==> src/rtl/nor_gate.sv <==
// Registered 16-bit two-operand NOR unit with popcount and all-clear flag.
// Define NOR_GATE_STATS_EN to build the saturating all-clear hit counter.
module nor_gate (
    input  logic        clk,
    input  logic        rst,
    input  logic        in_valid,
    input  logic [15:0] a,
    input  logic [15:0] b,
    output logic        gate_output,
    output logic [15:0] nor_vec,
    output logic [4:0]  ones_count,
    output logic        out_valid,
    output logic [15:0] hit_count
);

    logic [15:0] nor_d, nor_q;
    logic [4:0]  ones_d, ones_q;
    logic        gate_d, gate_q;
    logic        valid_q;

    always_comb begin
        nor_d  = ~(a | b);
        ones_d = 5'd0;
        for (int i = 0; i < 16; i++) begin
            ones_d = ones_d + 5'(nor_d[i]);
        end
        // Derived from nor_d so flag, vector and count can never disagree.
        gate_d = &nor_d;
    end

    always_ff @(posedge clk) begin
        if (rst) begin
            nor_q   <= 16'h0000;
            ones_q  <= 5'd0;
            gate_q  <= 1'b0;
            valid_q <= 1'b0;
        end else if (in_valid) begin
            nor_q   <= nor_d;
            ones_q  <= ones_d;
            gate_q  <= gate_d;
            valid_q <= 1'b1;
        end else begin
            valid_q <= 1'b0;
        end
    end

    assign nor_vec     = nor_q;
    assign ones_count  = ones_q;
    assign gate_output = gate_q;
    assign out_valid   = valid_q;

`ifdef NOR_GATE_STATS_EN
    logic [15:0] hit_d, hit_q;

    always_comb begin
        hit_d = hit_q;
        if (in_valid && gate_d && (hit_q != 16'hFFFF)) begin
            hit_d = hit_q + 16'd1;
        end
    end

    always_ff @(posedge clk) begin
        if (rst) begin
            hit_q <= 16'h0000;
        end else begin
            hit_q <= hit_d;
        end
    end

    assign hit_count = hit_q;
`else
    assign hit_count = 16'h0000;
`endif

endmodule

==> config.mk <==
export PLATFORM = asap7
export DESIGN_NAME = nor_gate
export DESIGN_NICKNAME = d
export VERILOG_FILES = /design/src/rtl/nor_gate.sv
export SDC_FILE = /design/constraint.sdc
export NUM_CORES = 1
export LEC_CHECK = 0
export ABC_AREA = 1
export BUFFER_PORTS_ARGS = -buffer_cell BUFx2_ASAP7_75t_R
export CORE_AREA = 1 1 7.4 7.6
export CORNER = WC
export CTS_CLUSTER_SIZE = 25
export DETAILED_ROUTE_END_ITERATION = 6
export DIE_AREA = 0 0 8.4 8.6
export PLACE_DENSITY = 0.81
export SLEW_MARGIN = 20
export SYNTH_ARGS = -nofsm -noshare
export SYNTH_HDL_FRONTEND = slang
export SYNTH_SLANG_ARGS = --single-unit
==> constraint.sdc <==
# times in ps, capacitances in fF
create_clock -name clk -period 2100 [get_ports clk]
set_clock_uncertainty 10 [all_clocks]
set_input_delay 420 -clock clk [delete_from_list [all_inputs] [get_ports clk]]
set_output_delay 420 -clock clk [all_outputs]
set_load 2 [all_outputs]
* Word level (Yosys, flattened, before mapping)
Cells that the tools add are included.
** Word-level totals
- Input port bits :: 35
- Output and inout bits :: 39
- Logic and storage cells :: 23
- Bits in registers :: 23
** Cells by class
- Bitwise operators :: 2
- $add $sub $neg :: 15
- Reduce and logical (&&, ||, !) cells :: 1
- Multiplexer cells :: 1
** Operator list (count)
- 5-bit by 1-bit adder with 5-bit output :: 11
- 16-bit NOT :: 1
- 16-bit bitwise OR :: 1
- 16-bit AND reduction :: 1
- 4-bit by 1-bit adder with 5-bit output :: 1
- 3-bit by 1-bit adder with 4-bit output :: 1
- 2-bit by 1-bit adder with 3-bit output :: 1
- 1-bit by 1-bit adder with 2-bit output :: 1
- 1-bit 2-to-1 mux :: 1

* Depth between registers and ports, before layout
Gate-level depths: netlist (run 1).
- Word-level depth :: 17
- Depth in mapped cells :: 13
- Gate-level depth less buffers :: 13

* Worst setup path before layout (run 1)
No wires, ideal clock.
- Kind :: input to register
- Start point :: input port a[7]
- End point :: register ones_q[2], in the netlist ones_count[2]
- Slack :: 991.0 ps
- Library setup time :: 30.0 ps
- Cell stages on the path :: 13
- Arrival time :: 1069.0 ps
- Data required time :: 2060.0 ps
- Path buffers :: 0
- Cell sequence :: NOR2x1 > FAx1 > INVx1 > FAx1 > INVx1 > FAx1 > INVx1 > FAx1 > NOR3x1 > INVx1 > FAx1 > OR3x1 > AOI21x1
** Between the ends
- Word-level cells in the longest chain between the ends :: 11
** Ends and longest elaborated chain
- start, declared :: line 7 : input logic [15:0] a,
- 16-bit bitwise OR :: line 22 : nor_d = ~(a | b);
- 16-bit NOT :: line 22
- 5-bit by 1-bit adder with 5-bit output (9 in a row) :: line 25 : ones_d = ones_d + 5'(nor_d[i]);
- end signal, assigned :: line 39 : ones_q <= ones_d;
- end, declared :: line 17 : logic [4:0] ones_d, ones_q;
No other way between the ends.
A chain may end at the register's enable or synchronous reset.

* Final worst setup path (run 1)
- Start point :: input port a[7]
- End point :: register ones_q[2], in the netlist ones_count[2]
** Between the ends
- Word-level cells in the longest chain between the ends :: 11
** Ends and longest elaborated chain
- 16-bit bitwise OR :: line 22
- 16-bit NOT :: line 22
- net nor_d[7] :: line 16 : logic [15:0] nor_d, nor_q;
- 5-bit by 1-bit adder with 5-bit output (9 in a row) :: line 25
The timed path passes the listed nets, and every way through them passes these cells.

==> results of run 1 <==
-- layout make-up --
class	instances	share of cell area, %
Inverter	38	6.91
Tie cell	16	2.76
Timing Repair Buffer	61	17.7
Clock buffer	4	1.32
Tap cell	48	5.53
Sequential cell	22	25.3
Multi-Input combinational cell	89	40.4
-- synth_stat cells (2+ instances only) --
| cell type | number |
|---|---|
| INVx1 | 34 |
| AO21x1 | 3 |
| DFFHQNx1 | 22 |
| AOI21x1 | 6 |
| INVx2 | 3 |
| NOR2x1 | 18 |
| OA21x2 | 36 |
| XNOR2x2 | 2 |
| NAND2x1 | 3 |
| FAx1 | 10 |
| NOR3x1 | 2 |
| BUFx2 | 22 |
| OAI21x1 | 4 |
-- path summary, 6_finish.rpt --
kind | cells past startpoint | slack, ps | from | endpoint
setup / recovery | 14 | 991 | a[7] | ones_count[2]
hold reg to reg | 2 | 88 | ones_count[4] | ones_count[4]
hold / removal | 2 | 88 | ones_count[4] | ones_count[4]
setup reg to reg | 3 | 1904 | nor_vec[14] | nor_vec[14]
-- routing by layer --
| layer | GRT usage [%] | up-vias | share of wire (%) |
|---|---|---|---|
| M1 | - | 586 | - |
| M2 | 13.2 | 753 | 33 |
| M5 | 4.50 | 0 | 8.7 |
| M4 | 3.20 | 47 | 11 |
| M3 | 13.1 | 102 | 47 |
| M6 | 0 | 0 | 0 |
| M7 | 0 | - | 0 |
-- critical path, stage by stage --
cell and delay (ps):
BUFx2 21, NOR2x1 26, FAx1 103, INVx1 33
FAx1 84, INVx1 30, FAx1 84, INVx1 26
FAx1 118, NOR3x1 51, INVx1 32, FAx1 40
OR3x1 61, AOI21x1 18
-- through the flow --
stage | instances | worst slack (ps) | hold slack, ps | total power (uW) | util, %
detailed placement | 270 | 828 | 88.0 | 25.6 | 59.7
CTS | 274 | 907 | 87.7 | 30.1 | 60.5
finish | 278 | 991 | 88.1 | 30.0 | 61.3
global placement | 270 | 856 | 88.1 | 25.4 | 59.7
global route | 278 | 946 | 94.9 | 31.3 | 61.3
floorplan | 189 | 991 | 84.9 | 23.4 | -
-- power groups by stage --
stage                     sequential, uW  combinational, uW  clock (uW)
after floorplan                     11.5               11.9           0
after global placement              11.6               13.8           0
after detailed placement            11.6               14.0           0
after CTS                           11.2               14.0        4.88
after global routing                11.2               14.9        5.24
final                               11.2               14.0        4.80
-- state kept, by name (all words and copies together), names as in the netlist --
name        cells
nor_vec        16
ones_count      5
out_valid       1
-- logic make-up after synthesis --
logic type               synth area share [%]
AO/OA/AOI/OAI                            25.0
adder cells (fa/ha/maj)                  9.99
XOR/XNOR                                 2.43
buffers and inverters                    18.3
flip-flops                               31.4
other                                   0.214
AND/OR/NAND/NOR                          12.7
==> reports/results.txt, run 1 <==
status - finished, final reports clean
M2 WL - 126 microns
Routed WL per cell - 1.36 microns
vias in the first global route - 1507
Storage cell area - 6.42 sq um
Ports - 74
sequential share of power - 37.2%
Detail Placement HPWL - 311 microns
fill count - 264
combinational share of power - 46.8%
Core Box Area - 41.3 sq um
Cells after Synth - 174
diode count - 0
M4 WL - 40 microns
Slew Limit Fails - 0
Nets - 276
min cycle time layout - 1109 ps
Max Freq - 902 MHz
initial drt markers - 62
P&R area growth vs syn - 23.8%
H-tree depth - 1
port bufs - 57
worst IR drop on VDD - 0.000293 V
CTS tree - built
Longest Clk Path Bufs - 2
global-route wire length before repair - 627 microns
Synth area leader - DFFHQNx1
Crit Path Class - in -> reg
Pleak - 0.277 uW
worst min path class - reg -> reg
leading cell type in the layout, fill and taps excluded - BUFx2
die area - 72.2 sq um
Clk Latency, worst-skew pair - 70 ps
Int Power - 18.9 uW
top-area cell type share of the netlist area - 31.4%
final antenna-violating net count - 0
WL M3 - 178 microns
cell area after layout - 25.3 sq um
largest cells by area after synthesis - DFFHQNx1 31%, OA21x2 18%, FAx1 10%
Num CTS Buffers - 3
Final Cycle Share - 52.8%
most frequent cells in the layout - 62 x BUFx2, 36 x OA21x2, 33 x INVx1
Main synth FF type - DFFHQNx1
Pwr per Cell Area - 1180 nW/um^2
flops & latches, synth - 22
Seq/Total Area, Yosys - 31.4%
via count - 1488
Synth Area per Inst - 0.117 sq um
Slew HR - 55.9%
first-pass iteration count of the detailed router - 2
P_sw - 10.8 uW
Chip Height - 8.60 microns
Hold-fix buffers, CTS - 0
synthesized area - 20.4 sq um
Crit. End Element - register
WL final - 379 microns
CP Launch Type - primary input
synth warn - 1
RSZ-0062 raised after global routing - false
largest net degree at the start of global routing - 24
multi-input logic area - 10.2 sq um
CTS sink cnt - 22
sw frac - 36.2%
Overflow after GRT - 0
crit path DAT - 1149 ps
Worst Path Max Fanout - 3
Site Rows - 24
share of async-settable or async-resettable flops after synthesis - 0%
Remaining DRCs - 0
Synth cell types - 22
root buf cell - BUFx2
Clk pwr share - 16.0%
actual slew at the worst max-slew pin - 141 ps
Cell Area, Placed - 24.6 sq um
Max Cap Viol - 0
Die X - 8.40 microns
RePlAce Congestion - 0.485
post-CTS setup buffer count - 0
clock transition at the registers of the reported paths - 58 ps
Total GRT Usage - 6.91%
Initial Utilization - 49.5%
Final Hold Viols - 0
proportion of layout cells with a drive suffix above 1 - 48.3%
CTS resizes - 0
CP required - 2139 ps
setup tns final - 0 ps
vias per cell - 5.35
# setup viols final - 0
No activity file was read; power rests on OpenSTA's default activity.
==> run 2, diff against run 1 <==
--- a/config.mk
+++ b/config.mk
@@ -7,12 +7,12 @@
 export LEC_CHECK = 0
 export ABC_AREA = 1
 export BUFFER_PORTS_ARGS = -buffer_cell BUFx2_ASAP7_75t_R
-export CORE_AREA = 1 1 7.4 7.6
+export CORE_AREA = 1 1 7.7 7.9
 export CORNER = WC
 export CTS_CLUSTER_SIZE = 25
 export DETAILED_ROUTE_END_ITERATION = 6
-export DIE_AREA = 0 0 8.4 8.6
-export PLACE_DENSITY = 0.81
+export DIE_AREA = 0 0 8.7 8.9
+export PLACE_DENSITY = 0.75
 export SLEW_MARGIN = 20
 export SYNTH_ARGS = -nofsm -noshare
 export SYNTH_HDL_FRONTEND = slang
==> constraint.sdc (replaced) <==
# times in ps, capacitances in fF
create_clock -name clk -period 1060 [get_ports clk]
set_clock_uncertainty 10 [all_clocks]
set_input_delay 212 -clock clk [delete_from_list [all_inputs] [get_ports clk]]
set_output_delay 212 -clock clk [all_outputs]
set_load 2 [all_outputs]
==> reports/results.txt, run 2 (synthesis gave the netlist of run 1 again) <==
CTS sink cnt - 22 (unchanged)
P&R area growth vs syn - 23.8% (about the same)
Hold-fix buffers, CTS - 0 (unchanged)
diode count - 0 (unchanged)
post-CTS setup buffer count - 0 (unchanged)
Nets - 275 (-0.36%)
hold path depth - 2 (unchanged)
Pleak - 0.275 uW (-0.73%)
hold_sp - ones_count[3]
proportion of layout cells with a drive suffix above 1 - 47.6% (-0.66 points)
CP required - 1102 ps (-1037 ps)
min cycle time layout - 929 ps
leading cell type in the layout, fill and taps excluded - BUFx2
Final Util - 56.4% (-4.9 points)
Max Freq - 1080 MHz
vias per cell - 5.22 (-2.4%)
H-tree depth - 1 (unchanged)
Crit. End Element - register
vias in the first global route - 1528 (+1.4%)
setup tns final - 0 ps (unchanged)
Total GRT Usage - 6.12% (-0.79 points)
worst min path class - reg -> reg
final antenna-violating net count - 0 (unchanged)
fill count - 270 (+2.3%)
Chip Height - 8.90 microns (+3.5%)
RSZ-0062 raised after global routing - false
WL final - 366 microns (-3.4%)
Slew HR - 27.7% (-28 points)
Crit Path Class - in -> reg
most frequent cells in the layout - 61 x BUFx2, 36 x OA21x2, 34 x INVx1
# setup viols final - 0 (unchanged)
CTS resizes - 0 (unchanged)
worst reg-to-reg path cell count - 3 (unchanged)
reg-to-reg critical path endpoint - nor_vec[3]
Clk Latency, worst-skew pair - 73 ps (+3 ps)
root buf cell - BUFx2
via count - 1457 (-2.1%)
RePlAce Congestion - 0.495 (+2.0%)
Final Hold Viols - 0 (unchanged)
worst IR drop on VDD - 0.000660 V (+120%)
Ports - 74 (unchanged)
Overflow after GRT - 0 (unchanged)
Site Rows - 25 (+4.2%)
CTS tree - built
max reg flops - 16 (unchanged)
worst r2r src - nor_vec[3]
first-pass iteration count of the detailed router - 2 (unchanged)
Worst Path Max Fanout - 6 (+3)
crit path DAT - 971 ps (-177 ps)
Hold Path Sink - ones_count[3]
Routed WL per cell - 1.31 microns (-3.8%)
largest net degree at the start of global routing - 24 (unchanged)
actual slew at the worst max-slew pin - 231 ps (+90.2 ps)
Num CTS Buffers - 3 (unchanged)
Slew Limit Fails - 0 (unchanged)
global-route wire length before repair - 609 microns (-2.9%)
Core Box Area - 44.8 sq um (+8.6%)
Remaining DRCs - 0 (unchanged)
cell area after layout - 25.3 sq um (about the same)
Initial Utilization - 45.6% (-3.9 points)
port bufs - 57 (unchanged)
clock transition at the registers of the reported paths - 65 ps (+7 ps)
Detail Placement HPWL - 306 microns (-1.8%)
Longest Clk Path Bufs - 2 (unchanged)
reg2reg setup slack - 863 ps (-1041 ps)
status - finished, final reports clean
initial drt markers - 8 (-87%)
Final Cycle Share - 87.7%
Cell Area, Placed - 24.8 sq um (+0.53%)
Pwr per Cell Area - 2300 nW/um^2 (+94%)
Die X - 8.70 microns (+3.6%)
die area - 77.4 sq um (+7.2%)
Max Cap Viol - 0 (unchanged)
CP Launch Type - primary input
## run 2: changes by cell type in the layout (fill, tap and decap cells not counted)
| cell | delta |
|---|---|
| BUFx2 | -1 |
| BUFx3 | -2 |
| BUFx4f | +1 |
| INVx1 | +1 |
| INVx2 | -1 |
| INVx3 | +1 |
## run 2: how the worst max path moves through the flow
stage,slack [ps],cells after the start,from,endpoint
2_1_floorplan,159,13,a[7],ones_count[2]
3_3_place_gp,56,14,a[13],ones_count[2]
3_5_place_dp,41,13,a[13],ones_count[1]
4_1_cts,121,13,a[13],ones_count[1]
5_1_grt,88,14,a[13],ones_count[2]
6_report,131,14,a[13],ones_count[2]
## run 2: layer usage
layer	track usage [%]	wire length (microns)	up-vias
M4	1.85	26	50
M3	12.0	166	93
M7	0	0	-
M2	11.7	132	729
M5	4.54	40	0
M6	0	0	0
M1	-	-	585
## run 2: through the flow
step           setup WS, ps  total power, uW  cells  hold WS, ps
2_1_floorplan           159             46.1    189         84.9
3_3_place_gp           56.0             50.1    273         87.1
3_5_place_dp           41.4             50.3    273         87.4
4_1_cts                 121             58.4    277         86.9
5_1_grt                87.8             60.4    279         90.6
6_report                131             58.1    279         86.7
## run 2: power by group
| group | leakage, uW | switching [uW] | internal [uW] |
|---|---|---|---|
| logic | 0.209 | 14.9 | 12.3 |
| registers | 0.0616 | 0.524 | 21.5 |
| clock network | 0.00389 | 6.06 | 2.63 |
## run 2: final cells by class
| class | count | area, sq um | area share, % |
|---|---|---|---|
| multi-input combinational | 89 | 10.2 | 40.5 |
| sequential | 22 | 6.42 | 25.4 |
| timing repair buffer | 60 | 4.46 | 17.6 |
| inverter | 38 | 1.74 | 6.86 |
| tap | 50 | 1.46 | 5.76 |
| tie | 16 | 0.700 | 2.77 |
| clock buffer | 3 | 0.219 | 0.865 |
| clock inverter | 1 | 0.0729 | 0.288 |
## run 2: worst max-delay path, stage by stage
cell	delay (ps)
BUFx2	21
NOR2x1	25
FAx1	169
INVx1	32
FAx1	67
INVx1	28
FAx1	80
INVx1	26
FAx1	115
NOR3x1	47
INVx1	30
FAx1	39
OR3x1	60
AOI21x1	18
==> run 3, diff against run 2 <==
--- a/config.mk
+++ b/config.mk
@@ -7,11 +7,11 @@
 export LEC_CHECK = 0
 export ABC_AREA = 1
 export BUFFER_PORTS_ARGS = -buffer_cell BUFx2_ASAP7_75t_R
-export CORE_AREA = 1 1 7.7 7.9
+export CORE_AREA = 1 1 9.6 6.4
 export CORNER = WC
 export CTS_CLUSTER_SIZE = 25
 export DETAILED_ROUTE_END_ITERATION = 6
-export DIE_AREA = 0 0 8.7 8.9
+export DIE_AREA = 0 0 10.6 7.4
 export PLACE_DENSITY = 0.75
 export SLEW_MARGIN = 20
 export SYNTH_ARGS = -nofsm -noshare
==> reports/results.txt, run 3 (synthesis gave the netlist of run 1 again) <==
status - finished, final reports clean
reg2reg setup slack - 863 ps (about the same)
Ports - 74 (unchanged)
global-route wire length before repair - 616 microns (+1.1%)
WL final - 397 microns (+8.5%)
vias in the first global route - 1467 (-4.0%)
Crit. End Element - register
hold path depth - 2 (unchanged)
P&R area growth vs syn - 20.6%
Clk Latency, worst-skew pair - 71 ps (-2 ps)
Total GRT Usage - 6.23% (+0.11 points)
CP required - 1099 ps (-3 ps)
CTS tree - built
Chip Height - 7.40 microns (-17%)
post-CTS setup buffer count - 0 (unchanged)
proportion of layout cells with a drive suffix above 1 - 47.3% (-0.25 points)
port bufs - 57 (unchanged)
Slew HR - 26.2% (-1.5 points)
fill count - 244 (-9.6%)
Final Util - 56.3% (-0.094 points)
Slew Limit Fails - 0 (unchanged)
Overflow after GRT - 0 (unchanged)
Nets - 273 (-0.73%)
Max Freq - 1050 MHz (-2.4%)
first-pass iteration count of the detailed router - 2 (unchanged)
Hold Path Sink - ones_count[4]
Max Cap Viol - 0 (unchanged)
final antenna-violating net count - 0 (unchanged)
# setup viols final - 0 (unchanged)
Num CTS Buffers - 3 (unchanged)
Pwr per Cell Area - 2340 nW/um^2 (+1.7%)
via count - 1486 (+2.0%)
setup tns final - 0 ps (unchanged)
reg-to-reg critical path endpoint - ones_count[1]
Final Worst Setup Slack - 108 ps (-22.7 ps)
Worst Setup SP - a[13]
Site Rows - 19 (-24%)
worst reg-to-reg path cell count - 3 (unchanged)
worst IR drop on VDD - 0.000763 V (+16%)
max reg flops - 16 (unchanged)
CP Launch Type - primary input
largest net degree at the start of global routing - 24 (unchanged)
most frequent cells in the layout - 61 x BUFx2, 36 x OA21x2, 33 x INVx1
Worst Path Max Fanout - 6 (unchanged)
RePlAce Congestion - 0.526 (+6.4%)
clock transition at the registers of the reported paths - 55 ps (-10 ps)
hold_sp - ones_count[4]
root buf cell - BUFx2
Crit Path Class - in -> reg
diode count - 0 (unchanged)
Hold-fix buffers, CTS - 0 (unchanged)
Routed WL per cell - 1.50 microns (+15%)
initial drt markers - 4 (-4)
Final Cycle Share - 89.8% (+2.1 points)
CTS sink cnt - 22 (unchanged)
H-tree depth - 1 (unchanged)
die area - 78.4 sq um (+1.3%)
crit path DAT - 991 ps (+20 ps)
worst hold margin - 87.7 ps (+1.03 ps)
Core Box Area - 43.8 sq um (-2.4%)
leading cell type in the layout, fill and taps excluded - BUFx2
Remaining DRCs - 0 (unchanged)
Detail Placement HPWL - 329 microns (+7.6%)
RSZ-0062 raised after global routing - false
Final Hold Viols - 0 (unchanged)
CTS resizes - 0 (unchanged)
Setup Slack @ Placement - 28.4 ps (-13.0 ps)
worst r2r src - ones_count[1]
actual slew at the worst max-slew pin - 236 ps (+4.81 ps)
worst min path class - reg -> reg
Pleak - 0.270 uW (-1.6%)
min cycle time layout - 952 ps (+22.7 ps)
Die X - 10.6 microns (+22%)
vias per cell - 5.63 (+7.8%)
Initial Utilization - 46.7% (+1.1 points)
Longest Clk Path Bufs - 2 (unchanged)
run 3: changes by cell type in the layout (fill, tap and decap cells not counted), sizes merged:
cell	previous run	this run
INV	39	38
BUF	63	61
run 3: layout make-up:
class / instances / area, sq um / share of cell area (%)
timing repair buffer: 58 / 4.23 / 17.1
sequential: 22 / 6.42 / 26.0
tie: 16 / 0.700 / 2.84
tap: 38 / 1.11 / 4.49
clock buffer: 3 / 0.219 / 0.887
inverter: 38 / 1.75 / 7.10
multi-input combinational: 89 / 10.2 / 41.5
run 3: how the worst max path moves through the flow:
stage,to,slack [ps],depth (start not counted)
2_1_floorplan,ones_count[2],159,13
3_3_place_gp,ones_count[2],55,14
3_5_place_dp,ones_count[2],28,14
4_1_cts,ones_count[2],107,14
5_1_grt,ones_count[1],74,13
6_report,ones_count[2],108,14
run 3: worst max-delay path, stage by stage:
cell and delay [ps]:
BUFx2 21, NOR2x1 24, FAx1 171, INVx1 32
FAx1 73, INVx1 28, FAx1 81, INVx1 27
FAx1 121, NOR3x1 48, INVx1 31, FAx1 39
OR3x1 61, AOI21x1 19
run 3: power by group:
group	switching, uW	total (uW)	internal [uW]
sequential	0.512	22.0	21.5
combinational	15.4	27.7	12.1
clock	5.57	7.87	2.30
total	21.4	57.6	35.9
run 3: through the flow:
step	power, uW	std cells	instance area [sq um]
2_1_floorplan	46.1	189	21.1
3_3_place_gp	50.4	261	24.4
3_5_place_dp	50.7	261	24.4
4_1_cts	57.9	264	24.6
5_1_grt	59.8	264	24.7
6_report	57.6	264	24.7
run 3: metal layers:
| layer | vias up | global-route usage (%) | wire length [microns] |
|---|---|---|---|
| M1 | 581 | - | - |
| M2 | 751 | 14.2 | 160 |
| M3 | 117 | 10.2 | 151 |
| M4 | 37 | 4.21 | 59 |
| M5 | 0 | 2.21 | 26 |
| M6 | 0 | 0 | 0 |
| M7 | - | 0 | 0 |
